File: src/rtl/hamming_decode_sequencer_pkg.sv
// hamming_decode_sequencer_pkg: (15,11) Hamming constants, sequencer state encoding and syndrome helper
package hamming_decode_sequencer_pkg;
  localparam int CW_LEN = 15;
  localparam int DATA_LEN = 11;
  localparam logic [3:0] LAST_COUNT = 4'd14;
  typedef enum logic [1:0] {
    IDLE  = 2'd0,
    SHIFT = 2'd1,
    CHECK = 2'd2,
    HOLD  = 2'd3
  } state_t;
  // cw[i] carries codeword position i+1
  function automatic logic [3:0] syndrome_of(input logic [CW_LEN-1:0] cw);
    logic [3:0] s;
    s = 4'd0;
    for (int i = 0; i < CW_LEN; i++) s = cw[i] ? s ^ 4'(i + 1) : s;
    return s;
  endfunction
endpackage

File: src/rtl/hamming_decode_sequencer_syndrome.sv
// hamming_15_11_syndrome: combinational codeword -> syndrome and (optionally corrected) 11-bit data
module hamming_15_11_syndrome
  import hamming_decode_sequencer_pkg::*;
#(
  parameter bit CORRECT_EN = 1'b1
) (
  input  logic [CW_LEN-1:0]   cw,
  output logic [3:0]          syn,
  output logic [DATA_LEN-1:0] data
);
  localparam logic [3:0] DPOS [DATA_LEN] = '{4'd3, 4'd5, 4'd6, 4'd7, 4'd9, 4'd10, 4'd11, 4'd12, 4'd13, 4'd14, 4'd15};
  always_comb begin
    syn = syndrome_of(cw);
    for (int j = 0; j < DATA_LEN; j++) data[j] = cw[DPOS[j] - 4'd1] ^ (CORRECT_EN && syn == DPOS[j]);
  end
endmodule

File: src/rtl/hamming_decode_sequencer.sv
// hamming_decode_sequencer: serial (15,11) Hamming receiver; shifts a codeword in, corrects
// a single-bit error and presents the data word on a valid/ready handshake.
module hamming_decode_sequencer
  import hamming_decode_sequencer_pkg::*;
#(
  parameter int ERR_CNT_W = 8,
  parameter bit CORRECT_EN = 1'b1
) (
  input  logic                 clk,
  input  logic                 rest_n,
  input  logic                 device_en,
  input  logic                 frame_abort,
  input  logic                 ser_in,
  input  logic                 ser_valid,
  output logic                 ser_ready,
  output logic [DATA_LEN-1:0]  data_out,
  output logic                 data_valid,
  input  logic                 data_ready,
  output logic [3:0]           syndrome,
  output logic                 err_det,
  output logic [ERR_CNT_W-1:0] err_count
);
  state_t state_q, state_d;
  logic live_q;
  logic [3:0] cnt_q, cnt_d;
  logic [CW_LEN-1:0] sr_q, sr_d;
  logic [DATA_LEN-1:0] data_q, data_d, fix_data;
  logic [3:0] syn_q, syn_d, syn_now;
  logic err_q, err_d;
  logic [ERR_CNT_W-1:0] err_cnt_q, err_cnt_d;
  logic accept, load;

  hamming_15_11_syndrome #(.CORRECT_EN(CORRECT_EN)) u_syn (
    .cw   (sr_q),
    .syn  (syn_now),
    .data (fix_data)
  );

  always_ff @(posedge clk or negedge rest_n) begin
    if (!rest_n) state_q <= IDLE;
    else state_q <= state_d;
  end

  always_comb begin
    state_d = state_q;
    case (state_q)
      IDLE:    state_d = accept ? SHIFT : IDLE;
      SHIFT:   state_d = (accept && cnt_q == LAST_COUNT) ? CHECK : SHIFT;
      CHECK:   state_d = HOLD;
      HOLD:    state_d = data_ready ? IDLE : HOLD;
      default: state_d = IDLE;
    endcase
    if (frame_abort) state_d = IDLE;
  end

  // live_q keeps ser_ready low until the first clock after reset release
  always_comb begin
    ser_ready = live_q && device_en && (state_q == IDLE || state_q == SHIFT);
    data_valid = state_q == HOLD;
    data_out = data_q;
    syndrome = syn_q;
    err_det = err_q;
    err_count = err_cnt_q;
  end

  always_comb begin
    accept = ser_valid && ser_ready;
    load = state_q == CHECK && !frame_abort;
    cnt_d = frame_abort ? 4'd0 : accept ? (cnt_q == LAST_COUNT ? 4'd0 : cnt_q + 4'd1) : cnt_q;
    sr_d = frame_abort ? '0 : accept ? {sr_q[CW_LEN-2:0], ser_in} : sr_q;
    data_d = load ? fix_data : data_q;
    syn_d = load ? syn_now : syn_q;
    err_d = load ? syn_now != 4'd0 : err_q;
    err_cnt_d = (load && syn_now != 4'd0 && !(&err_cnt_q)) ? err_cnt_q + 1'b1 : err_cnt_q;
  end

  always_ff @(posedge clk or negedge rest_n) begin
    if (!rest_n) begin
      live_q <= 1'b0;
      cnt_q <= 4'd0;
      sr_q <= '0;
      data_q <= '0;
      syn_q <= 4'd0;
      err_q <= 1'b0;
      err_cnt_q <= '0;
    end else begin
      live_q <= 1'b1;
      cnt_q <= cnt_d;
      sr_q <= sr_d;
      data_q <= data_d;
      syn_q <= syn_d;
      err_q <= err_d;
      err_cnt_q <= err_cnt_d;
    end
  end
endmodule
File: config.mk
export PLATFORM = asap7
export DESIGN_NAME = hamming_decode_sequencer
export DESIGN_NICKNAME = d
export VERILOG_FILES = /design/src/rtl/hamming_decode_sequencer_pkg.sv /design/src/rtl/hamming_decode_sequencer_syndrome.sv /design/src/rtl/hamming_decode_sequencer.sv
export SDC_FILE = /design/constraint.sdc
export NUM_CORES = 1
export LEC_CHECK = 0
export ABC_AREA = 1
export ABC_CLOCK_PERIOD_IN_PS = 480
export BUFFER_PORTS_ARGS = -buffer_cell BUFx2_ASAP7_75t_R
export CAP_MARGIN = 20
export CORE_AREA = 1.2 1.2 10.1 10.3
export CORNER = TC
export CTS_BUF_LIST = BUFx4_ASAP7_75t_R BUFx8_ASAP7_75t_R
export CTS_CLUSTER_SIZE = 40
export DETAILED_ROUTE_END_ITERATION = 12
export DIE_AREA = 0 0 11.3 11.5
export PLACE_DENSITY = 0.81
export SYNTH_ARGS = -nofsm -noshare
export SYNTH_HDL_FRONTEND = slang
export SYNTH_HIERARCHICAL = 1
export SYNTH_MINIMUM_KEEP_SIZE = 0
export SYNTH_SLANG_ARGS = --single-unit
File: constraint.sdc
# times in ps, capacitances in fF
create_clock -name clk -period 480 [get_ports clk]
set_input_delay 24 -clock clk [delete_from_list [all_inputs] [get_ports clk]]
set_output_delay 24 -clock clk [all_outputs]
set_load 1 [all_outputs]
* Yosys cells after proc, flatten, opt, wreduce, memory -nomap -nowiden *
Cells that the tools add are included.
W data, S select, Z words.

cells by class
  multiply operators = 0
  reduce and logical (&&, ||, !) cells = 14
  muxes and demuxes = 25
  $add $sub $neg = 2
  equal/unequal tests = 15
  shift operators = 0
  div/mod/pow operators = 0
  $lt $le $gt $ge = 0
  bitwise operators = 25

operators with widths
  operator               count
  $mux W4                11
  $eq A4 B4 Y1 const B   8
  $mux W15               2
  $eq A4 B3 Y1 const B   3
  $mux W3                4
  $not A2 Y2             6
  $not A3 Y3             4
  $xor A1 B1 Y1          11
  $mux W2                5
  $add A8 B1 Y8 const B  1
  $pmux W2 S4            1
  $reduce_and A8 Y1      1
  $logic_and A1 B1 Y1    7
  $add A4 B1 Y4 const B  1
  $eq A2 B2 Y1 const B   2
  $eq A4 B2 Y1 const B   1
  $not A4 Y4             1
  $reduce_bool A4 Y1     1
  $not A1 Y1 const A     3
  $eq A2 B1 Y1 const B   1
  $logic_not A1 Y1       2
  $logic_not A2 Y1       1
  $mux W1                2
  $reduce_bool A2 Y1     1
  $logic_or A1 B1 Y1     1

storage, ports and cells
  output and inout bits = 26
  memories = 0
  register bits after elaboration = 46
  bits in writable memories = 0
  input bits = 7
  latch bits = 0
  bits in read-only memories = 0
  logic and storage cells = 89

* Logic depth before layout (Yosys ltp) *
  depth after elaboration = 29
  depth in mapped cells = 12
  depth with buffers taken out = 12

* Hierarchy *
Netlist, hierarchy kept.

by module, submodules not included
  module                    area an instance (µm²)  times used  cells an instance  sequential area each (µm²)
  hamming_decode_sequencer  34.598                  1           242                17.438
  hamming_15_11_syndrome    11.766                  1           89                 0.000

* Least setup slack after synthesis *
No wires, ideal clock.

  path kind = flip-flop to flip-flop
  start = register sr_q[13]
  end = register err_cnt_q[0], in the netlist err_count[0]
  cell stages (with the launch flop) = 12
  setup slack = 85.9 ps
  buffers on the path = 0
  arrival time = 366.7 ps
  period minus slack after synthesis = 394.1 ps
  cell sequence = DFFASRHQNx1 INVx1 XNOR2x1 XOR2x2 NAND2x1 AOI21x1 NOR2x2 NOR2x1 NAND2x1 NAND2x2 AOI21x1 XOR2x1

between the ends
  cells in the longest elaborated chain, start to end = 6

RTL lines
  item                                line                                source
  start, declared                     hamming_decode_sequencer.sv:26      logic [CW_LEN-1:0] sr_q, sr_d;
  start signal, assigned              hamming_decode_sequencer.sv:89      sr_q <= sr_d;
  $mux W4 *                           hamming_decode_sequencer_pkg.sv:16  for (int i = 0; i < CW_LEN; i++) s = cw[i] ? s ^ 4'(i + 1) : s;
  $not A4 Y4 (no source line)         --
  $mux W4 *                           hamming_decode_sequencer_pkg.sv:16
  named net syn_now[2]                hamming_decode_sequencer.sv:28      logic [3:0] syn_q, syn_d, syn_now;
  $reduce_bool A4 Y1 *                hamming_decode_sequencer.sv:74      err_cnt_d = (load && syn_now != 4'd0 && !(&err_cnt_q)) ? err_cnt_q + 1'b1 : err_cnt_q;
  $logic_and A1 B1 Y1 * (2 in a row)  hamming_decode_sequencer.sv:74
  end signal, assigned                hamming_decode_sequencer.sv:93      err_cnt_q <= err_cnt_d;
  end, declared                       hamming_decode_sequencer.sv:30      logic [ERR_CNT_W-1:0] err_cnt_q, err_cnt_d;

The timed path passes the listed nets; every way through them passes the cells marked *.
A chain may end at the register's enable or synchronous reset.

* Worst setup path after layout *
  start = register sr_q[12]
  end = register err_cnt_q[1], in the netlist err_count[1]

between the ends
  cells in the longest elaborated chain, start to end = 8

RTL lines
  item                                line
  $mux W4 *                           hamming_decode_sequencer_pkg.sv:16
  $not A3 Y3 (no source line)         --
  $mux W4 *                           hamming_decode_sequencer_pkg.sv:16
  $not A4 Y4 (no source line)         --
  $mux W4 *                           hamming_decode_sequencer_pkg.sv:16
  named net syn_now[3]                hamming_decode_sequencer.sv:28
  $reduce_bool A4 Y1 *                hamming_decode_sequencer.sv:74
  $logic_and A1 B1 Y1 * (2 in a row)  hamming_decode_sequencer.sv:74

Marked as above.

==> flow_summary.ini <==
[logic_synthesis]
postSynthAreaPerCell_sq_um = 0.140
ys_ff_latch = 46
yosysSeqAreaShare = 0.376
synth_cell_types = 30
synthArstFlopShare = 1.00
synth_ff_type = DFFASRHQNx1
synth_area_sq_um = 46.4
yosysWarningCount = 33
netlist_instances = 331

[worst_setup_path]
rr_endpoint = err_count[1]$_DFFE_PN0P_
path_delay_family = simple AND/OR/NAND/NOR gates
crit-reg2reg-launch = sr_q[12]$_DFFE_PN0P_
r2r_slack_ps = 65
cp_slowest_cell = DFFASRHQNx1
path_class = reg2reg
start_kind = flop
arrival_ps = 455
worstRegToRegCells = 12
setup.worst_path.end_class = flop
path_buf_inv = 1
path_common_cell = NAND2x1
worstPathCellList = INVx1, XOR2x1, XOR2x2, NAND2x1, AOI21x1, NOR2x2, NOR2x1, NAND2x1, NAND2x2, AOI21x1, NAND2x1, NAND2x1
worstPathMaxFanout = 10
cp.required_ps = 520
cp_slowest_stage_delay_ps = 72

[place]
place.port_buffers = 32
dpl_cell_area_sq_um = 51.6
gp_congestion = 0.589
dp_hpwl_um = 535
preCtsSetupSlack_ps = 64.1

[sta]
fin_crit_ps = 415
max_freq_mhz = 2410
clock_skew_ps = 4.29
period_share = 0.864
holdWs_ps = -0.601
worst_pin_slew_ps = 202
setup_tns_ps = 0
slew_headroom = 0.367
slew_violations = 0
setup_viol = 0
rsz0062_at_grt = no
finalWorstSetupSlack_ps = 65.2
report.final.hold_viol_count = 1

[floorplanning]
core_sq_um = 78.9
die_height_um = 11.5
start_util = 0.588
die_area_sq_um = 130
die_w_um = 11.3
fp-row-count = 33
io_pins = 33

[clocking]
cts_buffers = 5
cts_setup_buffers = 0
h-tree-depth = 2
cts_tree = done
cts.clk_slew.worst_paths_ps = 27
cts.path.max_buffers = 2
insertion_delay_ps = 58
cts.sinks = 46
root_buffer = BUFx4

[global_route]
grt_pass1_wl_um = 1180
grt_max_degree = 47
grt.overflow.total = 0
track_usage = 0.0684
grt_pass1_vias = 2679

[layout]
area_delta_synth_final_pct = 13.4
drive_gt1_frac = 0.218
stdcell_area_sq_um = 52.6
antenna_cells = 0
final_nets = 418

[routing]
drcViolationCount = 0
ant_nets = 0
wl_m2_um = 260
drt_first_pass_iters = 4
vias = 2758
m3_length_um = 359
dr_wl_m4_um = 46
wl_per_cell_um = 1.43
vias_per_cell = 5.77
drt-initial-drc-count = 45
drt-total-wl_um = 684

[status]
status = finished, violations left
violations = hold timing

[worst_hold_path]
hold_path_class = in2async

[pwr]
power.leakage_nw = 40.6
power_density_nw_per_um2 = 3450
vdd_drop_max_uv = 1390

[run]
drv_cap = 0
-- layer usage --
layer / track usage / part of all wire / vias to the layer above
M7: 0 / 0 / -
M6: 0 / 0 / 0
M5: 0.0198 / 0.026 / 0
M4: 0.0220 / 0.067 / 17
M3: 0.143 / 0.52 / 92
M2: 0.149 / 0.38 / 1550
M1: - / - / 1099
-- cell usage after synthesis (2+ instances only) --
master	instances	share of area
XOR2x2	25	0.086
NOR3x1	3	0.010
OR3x1	15	0.028
NAND2x1	29	0.055
INVx2	3	0.0038
NOR2x1	31	0.058
NOR2x2	5	0.016
AOI21x1	15	0.038
AND2x2	3	0.0057
BUFx2	6	0.0094
OA21x2	2	0.0044
XNOR2x1	2	0.0075
NAND2x2	2	0.0063
OAI21x1	26	0.065
BUFx6f	3	0.0094
XOR2x1	17	0.064
DFFASRHQNx1	46	0.38
NAND3x1	11	0.038
AO21x1	18	0.034
AND3x1	3	0.0057
INVx1	57	0.054
-- worst max-delay path by stage --
stage / slack (ps) / from / endpoint / depth (start not counted)
floorplan: 86 / sr_q[13]$_DFFE_PN0P_ / err_count[0]$_DFFE_PN0P_ / 11
global placement: 76 / sr_q[12]$_DFFE_PN0P_ / err_count[0]$_DFFE_PN0P_ / 11
detailed placement: 64 / sr_q[13]$_DFFE_PN0P_ / err_count[0]$_DFFE_PN0P_ / 11
CTS: 66 / sr_q[13]$_DFFE_PN0P_ / err_count[0]$_DFFE_PN0P_ / 11
global route: 48 / sr_q[13]$_DFFE_PN0P_ / err_count[1]$_DFFE_PN0P_ / 12
finish: 65 / sr_q[12]$_DFFE_PN0P_ / err_count[1]$_DFFE_PN0P_ / 12
-- flip-flops by register name (all words and copies together) (netlist names) --
| register | cells |
|---|---|
| err_det | 1 |
| syndrome | 4 |
| sr_q | 15 |
| cnt_q | 4 |
| live_q | 1 |
| state_q | 2 |
| data_out | 11 |
| err_count | 8 |
-- repair_timing --
item	in CTS	in global routing
hold buffers	4	0
endpoints found under the hold margin	3	0
setup endpoints to repair	0	0
resized for setup	0	0
-- final cells by class --
class                   count  area, sq um
inverters                  62         2.83
tie cells                  47         2.06
well taps                  66         1.92
fillers                   419         26.3
clock inverters             3        0.190
clock buffers               5        0.510
repair buffers             38         2.80
flip-flops and latches     46         17.4
multi-input cells         211         24.8
-- cell families after synthesis --
logic type	count (synthesis)	synth area share
AO/OA/AOI/OAI	62	0.145
XOR/XNOR	45	0.162
buffers and inverters	73	0.0874
flip-flops	46	0.376
other	1	0.000943
AND/OR/NAND/NOR	104	0.229
-- layout by cell type, fill, tap and decap left out, drive strengths merged, types with 4 or more instances in the layout --
cell / synthesis / layout
INV: 62 / 65
TIEHI: 1 / 47
DFFASRHQN: 46 / 46
BUF: 11 / 43
XOR2: 42 / 42
NOR2: 36 / 36
NAND2: 31 / 31
OAI21: 26 / 26
AO21: 18 / 18
AOI21: 15 / 15
OR3: 15 / 15
NAND3: 11 / 11
AND2: 4 / 4
-- power by group --
part | switching, mW | internal (mW) | total, mW
Clock | 0.0372 | 0.0209 | 0.0582
Combinational | 0.0182 | 0.0148 | 0.0331
Sequential | 0.00500 | 0.0850 | 0.0900
-- per-stage QoR --
step	power (mW)	instances	util
6_report	0.181	478	0.666
3_3_place_gp	0.125	466	0.654
3_5_place_dp	0.125	466	0.654
4_1_cts	0.183	478	0.666
5_1_grt	0.188	478	0.666
2_1_floorplan	0.116	377	-
Power figures use the tool's default switching activity.
